File: src/rtl/eth_frame_builder.sv
// rtl/eth_frame_builder.sv - builds one Ethernet II / IPv4 / UDP frame into the transmit BRAM
//
// Purpose: computes the IPv4 header checksum for the current ident, writes the
// 42 header bytes, then copies the UDP payload stream into the buffer. It then
// requests transmission and holds off refilling until the transmitter is done.
//
// Ports:
//   clk, rst                    clock, asynchronous active-high reset
//   s_valid, s_data, s_ready    payload byte stream (accepted only in PAYLOAD)
//   bram_wr_en/addr/data        registered BRAM write port, byte i -> address i
//   tx_start, tx_busy           transmit request / transmitter busy handshake
//   busy                        builder is not idle

module eth_frame_builder #(
  parameter int          FRAME_LEN = 526,
  parameter logic [47:0] DST_MAC   = 48'hFFFFFFFFFFFF,
  parameter logic [47:0] SRC_MAC   = 48'h020000000001,
  parameter logic [31:0] SRC_IP    = 32'hC0A80164,
  parameter logic [31:0] DST_IP    = 32'hFFFFFFFF,
  parameter logic [15:0] SRC_PORT  = 16'd1234,
  parameter logic [15:0] DST_PORT  = 16'd5678,
  parameter logic [7:0]  TTL       = 8'd64
) (
  input  logic       clk,
  input  logic       rst,
  input  logic       s_valid,
  input  logic [7:0] s_data,
  output logic       s_ready,
  output logic       bram_wr_en,
  output logic [9:0] bram_wr_addr,
  output logic [7:0] bram_wr_data,
  output logic       tx_start,
  input  logic       tx_busy,
  output logic       busy
);

  localparam logic [15:0] TOTAL_LEN = 16'(FRAME_LEN - 14);
  localparam logic [15:0] UDP_LEN   = 16'(FRAME_LEN - 34);
  localparam logic [9:0]  LAST_ADDR = 10'(FRAME_LEN - 1);
  localparam logic [9:0]  PAY_START = 10'd42;

  typedef enum logic [2:0] {
    S_IDLE,
    S_CSUM,
    S_HDR,
    S_PAYLOAD,
    S_REQ,
    S_DRAIN
  } state_t;

  state_t      state, state_nx;
  logic [5:0]  cnt;        // checksum word index in CSUM, header byte index in HDR
  logic [9:0]  pay_addr;   // next payload address
  logic [15:0] ident;
  logic [31:0] csum_acc;
  logic [15:0] csum_word;
  logic [16:0] fold1;
  logic [15:0] fold2;
  logic [15:0] csum;
  logic        accept;
  logic [335:0] hdr_vec;
  logic [8:0]  hdr_lsb;
  logic [7:0]  hdr_byte;

  assign accept = s_valid && s_ready;

  // The accumulator is complete once HDR is entered, so the folded checksum
  // is stable for the whole header write.
  assign fold1 = {1'b0, csum_acc[15:0]} + {1'b0, csum_acc[31:16]};
  assign fold2 = fold1[15:0] + {15'd0, fold1[16]};
  assign csum  = ~fold2;

  assign hdr_vec = {DST_MAC, SRC_MAC, 16'h0800,
                    16'h4500, TOTAL_LEN, ident, 16'h4000, TTL, 8'h11, csum,
                    SRC_IP, DST_IP,
                    SRC_PORT, DST_PORT, UDP_LEN, 16'h0000};

  // Byte 0 is the most significant byte of hdr_vec.
  assign hdr_lsb  = {3'b000, 6'd41 - cnt} << 3;
  assign hdr_byte = (cnt <= 6'd41) ? hdr_vec[hdr_lsb +: 8] : 8'h00;

  always_comb begin
    case (cnt)
      6'd0:    csum_word = 16'h4500;
      6'd1:    csum_word = TOTAL_LEN;
      6'd2:    csum_word = ident;
      6'd3:    csum_word = 16'h4000;
      6'd4:    csum_word = {TTL, 8'h11};
      6'd5:    csum_word = 16'h0000;
      6'd6:    csum_word = SRC_IP[31:16];
      6'd7:    csum_word = SRC_IP[15:0];
      6'd8:    csum_word = DST_IP[31:16];
      6'd9:    csum_word = DST_IP[15:0];
      default: csum_word = 16'h0000;
    endcase
  end

  // State register
  always_ff @(posedge clk or posedge rst) begin
    if (rst) state <= S_IDLE;
    else     state <= state_nx;
  end

  // Next-state logic
  always_comb begin
    state_nx = state;
    case (state)
      S_IDLE:    if (s_valid)                         state_nx = S_CSUM;
      S_CSUM:    if (cnt == 6'd9)                     state_nx = S_HDR;
      S_HDR:     if (cnt == 6'd41)                    state_nx = S_PAYLOAD;
      S_PAYLOAD: if (accept && pay_addr == LAST_ADDR) state_nx = S_REQ;
      // tx_start stays up until the transmitter acknowledges with busy,
      // since it only samples start on its own clock enable.
      S_REQ:     if (tx_busy)                         state_nx = S_DRAIN;
      S_DRAIN:   if (!tx_busy)                        state_nx = S_IDLE;
      default:                                        state_nx = S_IDLE;
    endcase
  end

  // Output logic
  always_comb begin
    s_ready  = (state == S_PAYLOAD);
    tx_start = (state == S_REQ);
    busy     = (state != S_IDLE);
  end

  // Datapath and registered BRAM write port
  always_ff @(posedge clk or posedge rst) begin
    if (rst) begin
      cnt          <= 6'd0;
      pay_addr     <= 10'd0;
      ident        <= 16'd0;
      csum_acc     <= 32'd0;
      bram_wr_en   <= 1'b0;
      bram_wr_addr <= 10'd0;
      bram_wr_data <= 8'd0;
    end else begin
      bram_wr_en <= 1'b0;
      case (state)
        S_IDLE: begin
          cnt      <= 6'd0;
          csum_acc <= 32'd0;
        end
        S_CSUM: begin
          csum_acc <= csum_acc + {16'd0, csum_word};
          cnt      <= (cnt == 6'd9) ? 6'd0 : cnt + 6'd1;
        end
        S_HDR: begin
          bram_wr_en   <= 1'b1;
          bram_wr_addr <= {4'd0, cnt};
          bram_wr_data <= hdr_byte;
          cnt          <= cnt + 6'd1;
          pay_addr     <= PAY_START;
        end
        S_PAYLOAD: begin
          if (accept) begin
            bram_wr_en   <= 1'b1;
            bram_wr_addr <= pay_addr;
            bram_wr_data <= s_data;
            pay_addr     <= pay_addr + 10'd1;
          end
        end
        S_DRAIN: begin
          if (!tx_busy) ident <= ident + 16'd1;
        end
        default: ;
      endcase
    end
  end

endmodule

File: config.mk
export PLATFORM = asap7
export DESIGN_NAME = eth_frame_builder
export DESIGN_NICKNAME = d
export VERILOG_FILES = /design/src/rtl/eth_frame_builder.sv
export SDC_FILE = /design/constraint.sdc
export NUM_CORES = 1
export LEC_CHECK = 0
export BUFFER_PORTS_ARGS = -buffer_cell BUFx3_ASAP7_75t_R
export CAP_MARGIN = 0
export CORE_MARGIN = 2.5
export CORE_UTILIZATION = 41
export CORNER = BC
export DETAILED_ROUTE_END_ITERATION = 12
export SLEW_MARGIN = 20
export SYNTH_ARGS = -nofsm -noshare
export SYNTH_HDL_FRONTEND = slang
export SYNTH_SLANG_ARGS = --single-unit
File: constraint.sdc
# times in ps, capacitances in fF
create_clock -name clk -period 870 [get_ports clk]
set_clock_uncertainty 20 [all_clocks]
set_input_delay 174 -clock clk [delete_from_list [all_inputs] [get_ports clk]]
set_output_delay 174 -clock clk [all_outputs]
set_load 0.5 [all_outputs]
Word-level counts from Yosys, hierarchy flattened
Index checks and enable logic that the tools add are counted.
- muxes and demuxes: 20
- bitwise gates (word level): 2
- magnitude comparators: 1
- add/subtract/negate cells: 7
- reduce and logical (&&, ||, !) cells: 12
- div/mod/pow operators: 0
- equality and inequality tests: 22
- shift-type cells: 1
- $mul: 0
- operators with widths (operator ; count):
    $shiftx A336 B10 Y8 ; 1
    $pmux W16 S8 ; 1
    $pmux W32 S2 ; 1
    $pmux W10 S2 ; 2
    $add A32 B16 Y32 ; 1
    $mux W10 ; 2
    $eq A6 B3 Y1 const B ; 3
    $mux W3 ; 6
    $pmux W3 S6 ; 1
    $pmux W6 S3 ; 1
    $add A16 B16 Y17 ; 1
    $add A16 B1 Y16 ; 1
    $add A16 B1 Y16 const B ; 1
    $mux W8 ; 2
    $not A16 Y16 ; 1
    $pmux W8 S2 ; 1
    $eq A6 B2 Y1 const B ; 2
    $eq A6 B4 Y1 const B ; 2
    $add A10 B1 Y10 const B ; 1
    $eq A10 B10 Y1 const B ; 1
    $ne A2 B2 Y1 const B ; 4
    $add A6 B1 Y6 const B ; 1
    $eq A3 B2 Y1 const B ; 2
    $eq A3 B3 Y1 const B ; 2
    other kinds (18) ; 24
- register bits after elaboration: 86
- input port bits: 12
- memory bits (writable): 0
- memory bits (read-only): 0
- memories kept: 0
- output and inout port bits: 22
- bits in latches: 0

Depth between registers and ports, before layout
Gate-level depths: netlist of the first run.
- depth after elaboration: 6
- depth in mapped cells: 20

Least setup slack after synthesis of the first run
OpenSTA, ideal clock, no wires.
- kind: reg2reg
- start point: register cnt[3]
- end point: register csum_acc[25]
- clock period less this slack: 502.0 ps
- cell stages (with the launch flop): 19
- arrival: 467.5 ps
- path slack: 368.0 ps
- path through: DFFASRHQNx1 NAND2x2 OR5x1 BUFx3 BUFx6f OA21x2 OR2x2 FAx1 NAND2x1 OA211x2 OA22x2 OA21x2 OR3x1 OA21x2 OA21x2 OR5x1 OR5x1 XOR2x2 AND2x4
- word-level cells in the longest chain between the ends: 5
- ends and longest elaborated chain (item ; line ; source):
    from (decl) ; 52 ; logic [5:0] cnt;
    from (signal assigned) ; 146 ; cnt <= (cnt == 6'd9) ? 6'd0 : cnt + 6'd1;
    from (signal assigned) ; 152 ; cnt <= cnt + 6'd1;
    $eq A6 B4 Y1 ; 83 ; case (cnt)
    $reduce_or A2 Y1 (no source line) ; - ;
    $pmux W16 S8 * ; 83 ;
    $add A32 B16 Y32 * ; 145 ; csum_acc <= csum_acc + {16'd0, csum_word};
    $pmux W32 S2 * ; 139 ; case (state)
    to (signal assigned) ; 145 ;
    to (decl) ; 55 ; logic [31:0] csum_acc;
Mark *: on every way between the ends. The rest lies on a longest branch, timed or not.
A chain may end at the register's enable or synchronous reset.

Worst setup path after layout of the first run
- start point: register cnt[4]
- end point: register csum_acc[25]
Same word-level chain as after synthesis.

==> results of run 1 <==
[stage by stage]
stage / util / area (um2) / instances
floorplan: - / 117 / 962
global placement: 0.443 / 119 / 1053
finish: 0.453 / 122 / 1069
detailed placement: 0.443 / 119 / 1053
global route: 0.453 / 122 / 1069
CTS: 0.453 / 122 / 1069
[cells in the mapped netlist, types with 9 or more instances]
| master | instances | area, um2 |
|---|---|---|
| OR4x1 | 16 | 1.63 |
| XNOR2x2 | 47 | 7.54 |
| MAJx2 | 19 | 2.49 |
| AO22x1 | 11 | 1.44 |
| INVx1 | 70 | 3.06 |
| DFFASRHQNx1 | 86 | 32.6 |
| XOR2x2 | 32 | 5.13 |
| OAI22x1 | 9 | 1.31 |
| AND3x1 | 33 | 2.89 |
| AND2x2 | 42 | 3.67 |
| AOI21x1 | 10 | 1.17 |
| OA22x2 | 9 | 1.31 |
| OA211x2 | 26 | 3.03 |
| NAND2x1 | 46 | 4.02 |
| AO21x1 | 72 | 6.30 |
| OR3x1 | 51 | 4.46 |
| AO221x1 | 11 | 1.60 |
| OA21x2 | 67 | 6.84 |
| BUFx2 | 58 | 4.23 |
| NOR2x1 | 28 | 2.45 |
| OR2x2 | 31 | 2.71 |
| OAI21x1 | 41 | 4.78 |
[power by group through the flow]
stage | Sequential (uW) | Clock (uW) | Combinational (uW)
2_1_floorplan | 203 | 0 | 695
3_3_place_gp | 252 | 0 | 717
3_5_place_dp | 252 | 0 | 716
4_1_cts | 248 | 102 | 718
5_1_grt | 252 | 107 | 750
6_report | 248 | 101 | 719
[path summary, 6_finish.rpt]
check,from,end,slack (ps),depth (start not counted)
worst max-delay path,cnt[4]$_DFFE_PP0P_,csum_acc[25]$_DFFE_PP0P_,257,16
worst min-delay path,bram_wr_addr[8]$_DFFE_PP0P_,bram_wr_addr[8]$_DFFE_PP0P_,19,1
worst max register to register,cnt[4]$_DFFE_PP0P_,csum_acc[25]$_DFFE_PP0P_,257,16
worst min register to register,bram_wr_addr[8]$_DFFE_PP0P_,bram_wr_addr[8]$_DFFE_PP0P_,19,1
max in group asynchronous,rst,csum_acc[11]$_DFFE_PP0P_,607,3
min in group asynchronous,rst,pay_addr[9]$_DFFE_PP0P_,117,2
[area by class of cell]
type | instances | area (um2) | share of cell area
Multi-Input combinational cell | 652 | 72.6 | 0.596
Sequential cell | 86 | 32.6 | 0.268
Tie cell | 86 | 3.76 | 0.0309
Tap cell | 120 | 3.50 | 0.0287
Timing Repair Buffer | 38 | 3.32 | 0.0273
Inverter | 71 | 3.15 | 0.0259
Clock inverter | 7 | 1.90 | 0.0156
Clock buffer | 9 | 0.919 | 0.00755
[registers in the layout (all words and copies together), names as in the netlist]
name and count:
pay_addr 10, csum_acc 32, state 3, bram_wr_addr 10
ident 16, bram_wr_data 8, bram_wr_en 1, cnt 6
[cell families (layout without fill, tap and decap cells)]
kind of cell / count (synthesis) / in the layout / share of synthesized area
AO/OA/AOI/OAI: 284 / 284 / 0.286
XOR/XNOR: 82 / 82 / 0.116
adder cells (fa/ha/maj): 22 / 22 / 0.0273
buffers and inverters: 138 / 125 / 0.0733
flip-flops: 86 / 86 / 0.287
other: 1 / 86 / 0.000385
AND/OR/NAND/NOR: 264 / 264 / 0.209
[worst max-delay path, stage by stage, from the launching register on]
cell         delay (ps)
DFFASRHQNx1         100
NAND2x2              35
OR5x1                74
OA21x2               36
OR2x2                20
FAx1                 30
NAND2x1               9
OA211x2              28
OA22x2               21
OA21x2               19
OR3x1                24
OA21x2               22
OA21x2               25
OR5x1                43
OR5x1                43
XOR2x2               29
AND2x4               13
[per-layer routing]
metal / vias to the layer above / global-route usage
M7: - / 0
M6: 0 / 0
M5: 0 / 0.00810
M4: 23 / 0.0118
M3: 370 / 0.129
M2: 4774 / 0.167
M1: 3104 / -
==> impl_metrics.ini, run 1 <==
[outcome]
status = complete, no violations

[grt]
grt_overflow = 0
grt_max_degree = 49
grt_first_pass_wirelength_um = 3920
grt.total_usage = 0.0652
grt_pass1_vias = 6986

[clocking]
cts_tree = done
cts_setup_buffers = 0
cts_buffers = 9
cts_hold_buf = 0
htree_num_levels = 3
cts-root-buf = BUFx4
cts_resized = 0
clock-sinks = 86
clk_pin_slew_ps = 27
worstSkewPairLatency_ps = 53
cts.path.max_buffers = 2

[setup_path]
critPathMaxFanout = 20
startpoint_type = flip-flop
worstPathArrival_ps = 633
worstSetupPathType = reg2reg
required_ps = 890
worst_setup_path_end_kind = flip-flop

[place]
numPortBuffers = 33
dp_hpwl_um = 1900
dp_slack_ps = 266
gp_congestion = 0.578

[cells_and_area]
diodes = 0
area_growth_pct = 7.20
nets = 959
mostFrequentLayoutCells = DFFASRHQNx1 (86), TIEHIx1 (86), AO21x1 (72)
drive_above_1_share = 0.361
fillers = 1397

[timing]
timing.final.crit_share = 0.704
max-slew-margin-rel = 0.527
setup_ws_ps = 257
fmax_mhz = 1630
fin_setup_tns_ps = 0
hold_slack_ps = 19.5
hold_viol_final = 0
finalMaxSlewViolations = 0
worst_pin_slew_ps = 151
post-route-min-period_ps = 613
rsz0062_at_grt = no
setup_viol = 0

[die]
pin_count = 34
die_y_um = 21.6
core-area_um2 = 269
floorplan.initialDensity = 0.423
rows = 60
dieWidth_um = 21.6
dieArea_um2 = 468

[detailed_routing]
num_vias = 8271
m3RoutedLength_um = 1230
routed_wl_um = 2560
viasPerCell = 7.74
drt.antenna.violating_nets = 0
avgRoutedWirePerCell_um = 2.39
firstDrtPassIters = 4
drc = 0
route.m4.wl_um = 163
top_layer_used = M5
wl_m2_um = 1140
drt_first_iter_violations = 267

[power]
p_clk_frac = 0.095
ir_drop_mv = 3.98
power.switching_uw = 500
p_leak_uw = 0.0694
p_total_uw = 1070
pwr-share-comb = 0.673
p_sw_frac = 0.469
power.density_nw_per_um2 = 8770
p_int_uw = 567
p_seq_frac = 0.232

[job]
cap_viol_max_count = 0

[synthesis]
syn_avg_cell_area_um2 = 0.129
synth-seq-cells = 86
seq_area_frac_synth = 0.287
syn_inst = 877
ys.flop_type = DFFASRHQNx1
async_flop_share = 1.00
synth.distinct_cells = 44
synth_area_um2 = 114
synth_warnings = 1

[min_path]
hold_class = reg2reg
Power figures use the tool's default switching activity.
==> run 2, diff against run 1 <==
clock period = 610 ps   (was 870 ps; I/O delays follow)
==> run 2 against run 1 <==
Net effect:
- worst hold slack worse by 0.28 ps
- clock power up 43%
- utilization up 0.23 points
- die area is the same
- final cell count grew 0.94%
- global-route usage hardly changed
- worst setup slack worse by 170 ps
- combinational power increased by 46%
- critical path depth rose by 1
- critical path type unchanged
- largest power group unchanged
==> impl_metrics.ini, run 2 (synthesis results as in run 1) <==
[outcome]
status = complete, no violations

[grt]
grt_pass1_vias = 7178
grt_overflow = 0
grt_first_pass_wirelength_um = 3940
grt_max_degree = 54
grt.total_usage = 0.0653

[die]
floorplan.initialDensity = 0.423
rows = 60
die_y_um = 21.6
dieWidth_um = 21.6
pin_count = 34
dieArea_um2 = 468
core-area_um2 = 269

[clocking]
cts_buffers = 9
cts_setup_buffers = 0
cts_hold_buf = 0
cts_tree = done
cts.path.max_buffers = 2
cts-root-buf = BUFx4
cts_resized = 0
clk_pin_slew_ps = 30
htree_num_levels = 3
worstSkewPairLatency_ps = 54
clock-sinks = 86

[detailed_routing]
wl_m2_um = 1130
m3RoutedLength_um = 1260
drt_first_iter_violations = 253
routed_wl_um = 2600
avgRoutedWirePerCell_um = 2.41
num_vias = 8273
route.m4.wl_um = 180
viasPerCell = 7.67
firstDrtPassIters = 4
drc = 0
drt.antenna.violating_nets = 0

[place]
gp_congestion = 0.573
numPortBuffers = 33
dp_hpwl_um = 1940

[min_path]
worstHoldPathCells = 1
min_from = bram_wr_addr[8]$_DFFE_PP0P_
hold_class = reg2reg

[cells_and_area]
diodes = 0
largest_reg_flops = 32
mostFrequentLayoutCells = DFFASRHQNx1 (86), TIEHIx1 (86), AO21x1 (72)
drive_above_1_share = 0.368
largestRegisters = csum_acc x32, ident x16
area_growth_pct = 7.76
nets = 969
final_util = 0.456
fillers = 1433
registers.top_by_ff_count = csum_acc

[setup_path]
worst_setup_path_end_kind = flip-flop
critPathMaxFanout = 16
critPathLaunch = cnt[5]$_DFFE_PP0P_
worstSetupPathType = reg2reg
r2r-end = csum_acc[25]$_DFFE_PP0P_
required_ps = 628
timing.critical_path.to = csum_acc[25]$_DFFE_PP0P_
worstPathArrival_ps = 545
reg2reg_depth = 17
startpoint_type = flip-flop
ff2ff_setup_slack_ps = 82
r2r_start = cnt[5]$_DFFE_PP0P_

[timing]
post-route-min-period_ps = 528
max-slew-margin-rel = 0.386
worst_pin_slew_ps = 197
setup_viol = 0
hold_slack_ps = 19.2
rsz0062_at_grt = no
timing.final.crit_share = 0.865
fin_setup_tns_ps = 0
fmax_mhz = 1900
finalMaxSlewViolations = 0
hold_viol_final = 0

[power]
ir_drop_mv = 5.01
p_leak_uw = 0.0704
power.density_nw_per_um2 = 12600

[job]
cap_viol_max_count = 0
[run 2: changes by cell type in the layout (fill, tap and decap cells not counted), sizes merged]
cell / delta
BUF: +10
CKINVDC: -1
INV: +1
[run 2: where the power goes]
part | switching, uW | internal [uW]
registers | 90.8 | 249
clock network | 96.4 | 47.8
logic | 534 | 519
[run 2: layout make-up]
| class | instances | area [um2] | share of cell area |
|---|---|---|---|
| clock buffers | 9 | 0.919 | 0.00751 |
| clock inverters | 7 | 1.65 | 0.0135 |
| inverters | 71 | 3.15 | 0.0257 |
| multi-input cells | 652 | 72.6 | 0.593 |
| flip-flops and latches | 86 | 32.6 | 0.266 |
| well taps | 120 | 3.50 | 0.0286 |
| tie cells | 86 | 3.76 | 0.0307 |
| repair buffers | 48 | 4.20 | 0.0343 |
[run 2: worst min-delay path by stage]
stage,end
finish,bram_wr_addr[8]$_DFFE_PP0P_
floorplan,bram_wr_addr[8]$_DFFE_PP0P_
global placement,bram_wr_addr[8]$_DFFE_PP0P_
CTS,bram_wr_addr[8]$_DFFE_PP0P_
global route,bram_wr_addr[8]$_DFFE_PP0P_
detailed placement,bram_wr_addr[8]$_DFFE_PP0P_
[run 2: stage by stage]
stage	std cells	total power [uW]	instance area (um2)	setup slack, ps
after floorplan	962	1280	117	108
after global placement	1063	1400	120	96.4
after detailed placement	1063	1390	120	94.3
after CTS	1079	1540	122	87.6
after global routing	1079	1590	122	72.6
final	1079	1540	122	82.5
[run 2: critical path, cell delays in order (launching register included)]
cell	delay, ps
DFFASRHQNx1	47
BUFx3	26
INVx3	14
OR5x1	38
BUFx3	26
OA21x2	25
FAx1	32
NAND2x1	9
OA211x2	28
OA22x2	20
OA21x2	19
OR3x1	23
OA21x2	22
OA21x2	25
OR5x1	43
OR5x1	43
XOR2x2	29
AND2x4	13
[run 2: routing by layer]
| metal | part of all wire | GRT usage | vias to the layer above |
|---|---|---|---|
| M1 | - | - | 3125 |
| M2 | 0.44 | 0.162 | 4724 |
| M3 | 0.48 | 0.131 | 398 |
| M4 | 0.069 | 0.0134 | 26 |
| M5 | 0.012 | 0.00948 | 0 |
| M6 | 0 | 0 | 0 |
| M7 | 0 | 0 | - |
==> run 3, diff against run 2 <==
CORE_UTILIZATION = 52   (was 41)
HOLD_SLACK_MARGIN = 6.0   (was unset)
PLACE_DENSITY = 0.71   (was unset)
==> run 3 against run 2 <==
Net effect:
- critical path depth shrank 1
- wire length shrank 6.6%
- worst hold slack improved by 0.28 ps
- utilization rose by 12 points
- first-iteration DRC count decreased by 38%
- power is 0.59% lower
- clock power about the same
- maximum frequency down 3.6%
- combinational power about the same
- critical endpoint unchanged
- largest power group unchanged
==> impl_metrics.ini, run 3 (synthesis results as in run 1) <==
[outcome]
status = complete, no violations

[detailed_routing]
route.m4.wl_um = 206
viasPerCell = 7.84
routed_wl_um = 2430
drc = 0
m3RoutedLength_um = 1210
avgRoutedWirePerCell_um = 2.29
wl_m2_um = 975
drt.antenna.violating_nets = 0
firstDrtPassIters = 4
drt_first_iter_violations = 156
num_vias = 8322

[cells_and_area]
diodes = 0
registers.top_by_ff_count = csum_acc
fin_cells = 1062
largest_reg_flops = 32
final_util = 0.580
fillers = 1182
drive_above_1_share = 0.366
largestRegisters = csum_acc x32, ident x16
final_area_um2 = 122
nets = 966
mostFrequentLayoutCells = DFFASRHQNx1 (86), TIEHIx1 (86), AO21x1 (72)
area_growth_pct = 7.41

[die]
dieWidth_um = 19.8
floorplan.initialDensity = 0.540
core-area_um2 = 210
die_y_um = 19.8
pin_count = 34
dieArea_um2 = 391
rows = 53

[timing]
post-route-min-period_ps = 547
fin_setup_tns_ps = 0
rsz0062_at_grt = no
fmax_mhz = 1830
setup_viol = 0
timing.final.crit_share = 0.897
finalMaxSlewViolations = 0
max-slew-margin-rel = 0.362
hold_viol_final = 0
worst_pin_slew_ps = 204

[clocking]
cts_setup_buffers = 0
cts_resized = 0
cts-root-buf = BUFx4
cts.path.max_buffers = 2
htree_num_levels = 3
cts_hold_buf = 0
cts_tree = done
cts_buffers = 9
worstSkewPairLatency_ps = 52
clock-sinks = 86
clk_pin_slew_ps = 25

[place]
gp_congestion = 0.587
numPortBuffers = 33
dpl-instance-area_um2 = 119
dp_hpwl_um = 1820
place_inst = 1046

[setup_path]
startpoint_type = flip-flop
worstPathArrival_ps = 566
worstSetupPathType = reg2reg
crit_path_frequent_cell = OA21x2
max_stage_delay_ps = 86
required_ps = 628
cp_slowest_cell = DFFASRHQNx1
crit_chain = INVx3 > OR5x1 > BUFx3 > OA21x2 > FAx1 > NAND2x1 > OA211x2 > OA22x2 > OA21x2 > OR3x1 > OA21x2 > OA21x2 > OR5x1 > OR5x1 > XOR2x2 > AND2x4
worst_setup_path_end_kind = flip-flop
ff2ff_setup_slack_ps = 63
critPathMaxFanout = 17

[power]
p_clk_frac = 0.094
p_seq_frac = 0.221
p_total_uw = 1530
ir_drop_mv = 3.36
p_leak_uw = 0.0701
p_int_uw = 813
pwr-share-comb = 0.684
p_sw_frac = 0.468
power.density_nw_per_um2 = 12500
power.switching_uw = 714

[grt]
grt_first_pass_wirelength_um = 3750
grt.total_usage = 0.0738
grt_max_degree = 50
grt_pass1_vias = 7071
grt_overflow = 0

[job]
cap_viol_max_count = 0

[min_path]
hold_class = reg2reg
## run 3: area by class of cell
class,instances,area [um2],area share
inverters,71,3.15,0.0258
well taps,106,3.09,0.0253
clock buffers,9,0.919,0.00753
clock inverters,7,1.92,0.0158
tie cells,86,3.76,0.0308
multi-input cells,652,72.6,0.595
flip-flops and latches,86,32.6,0.267
repair buffers,45,3.94,0.0323
## run 3: power groups by stage
stage,combinational (uW),sequential (uW),clock (uW)
detailed placement,1040,343,0
global placement,1040,343,0
global route,1090,342,153
finish,1050,338,144
floorplan,991,290,0
CTS,1040,338,146
## run 3: path summary, 6_finish.rpt
path | cells after the start | end | from
worst max-delay path | 16 | csum_acc[25]$_DFFE_PP0P_ | cnt[5]$_DFFE_PP0P_
worst min-delay path | 1 | bram_wr_addr[8]$_DFFE_PP0P_ | bram_wr_addr[8]$_DFFE_PP0P_
worst max register to register | 16 | csum_acc[25]$_DFFE_PP0P_ | cnt[5]$_DFFE_PP0P_
worst min register to register | 1 | bram_wr_addr[8]$_DFFE_PP0P_ | bram_wr_addr[8]$_DFFE_PP0P_
max in group asynchronous | 3 | bram_wr_data[5]$_DFFE_PP0P_ | rst
min in group asynchronous | 2 | csum_acc[5]$_DFFE_PP0P_ | rst
## run 3: metrics by stage
step,setup WS (ps),hold slack (ps)
after floorplan,108,17.7
after global placement,77.8,18.9
after detailed placement,72.1,19.4
after CTS,67.8,19.8
after global routing,51.7,20.8
final,62.9,19.5
## run 3: routing by layer
metal / global-route usage / up-vias
M7: 0 / -
M4: 0.0144 / 32
M6: 0 / 2
M5: 0.0133 / 2
M3: 0.151 / 433
M2: 0.177 / 4735
M1: - / 3118
## run 3: worst max-delay path, delay by kind of cell, from the launching register on
kind,cells,cell delay (ps)
XOR/XNOR,1,29
buffers and inverters,2,46
flip-flops,1,86
AND/OR/NAND/NOR,6,174
adder cells (fa/ha/maj),1,32
AO/OA/AOI/OAI,6,141
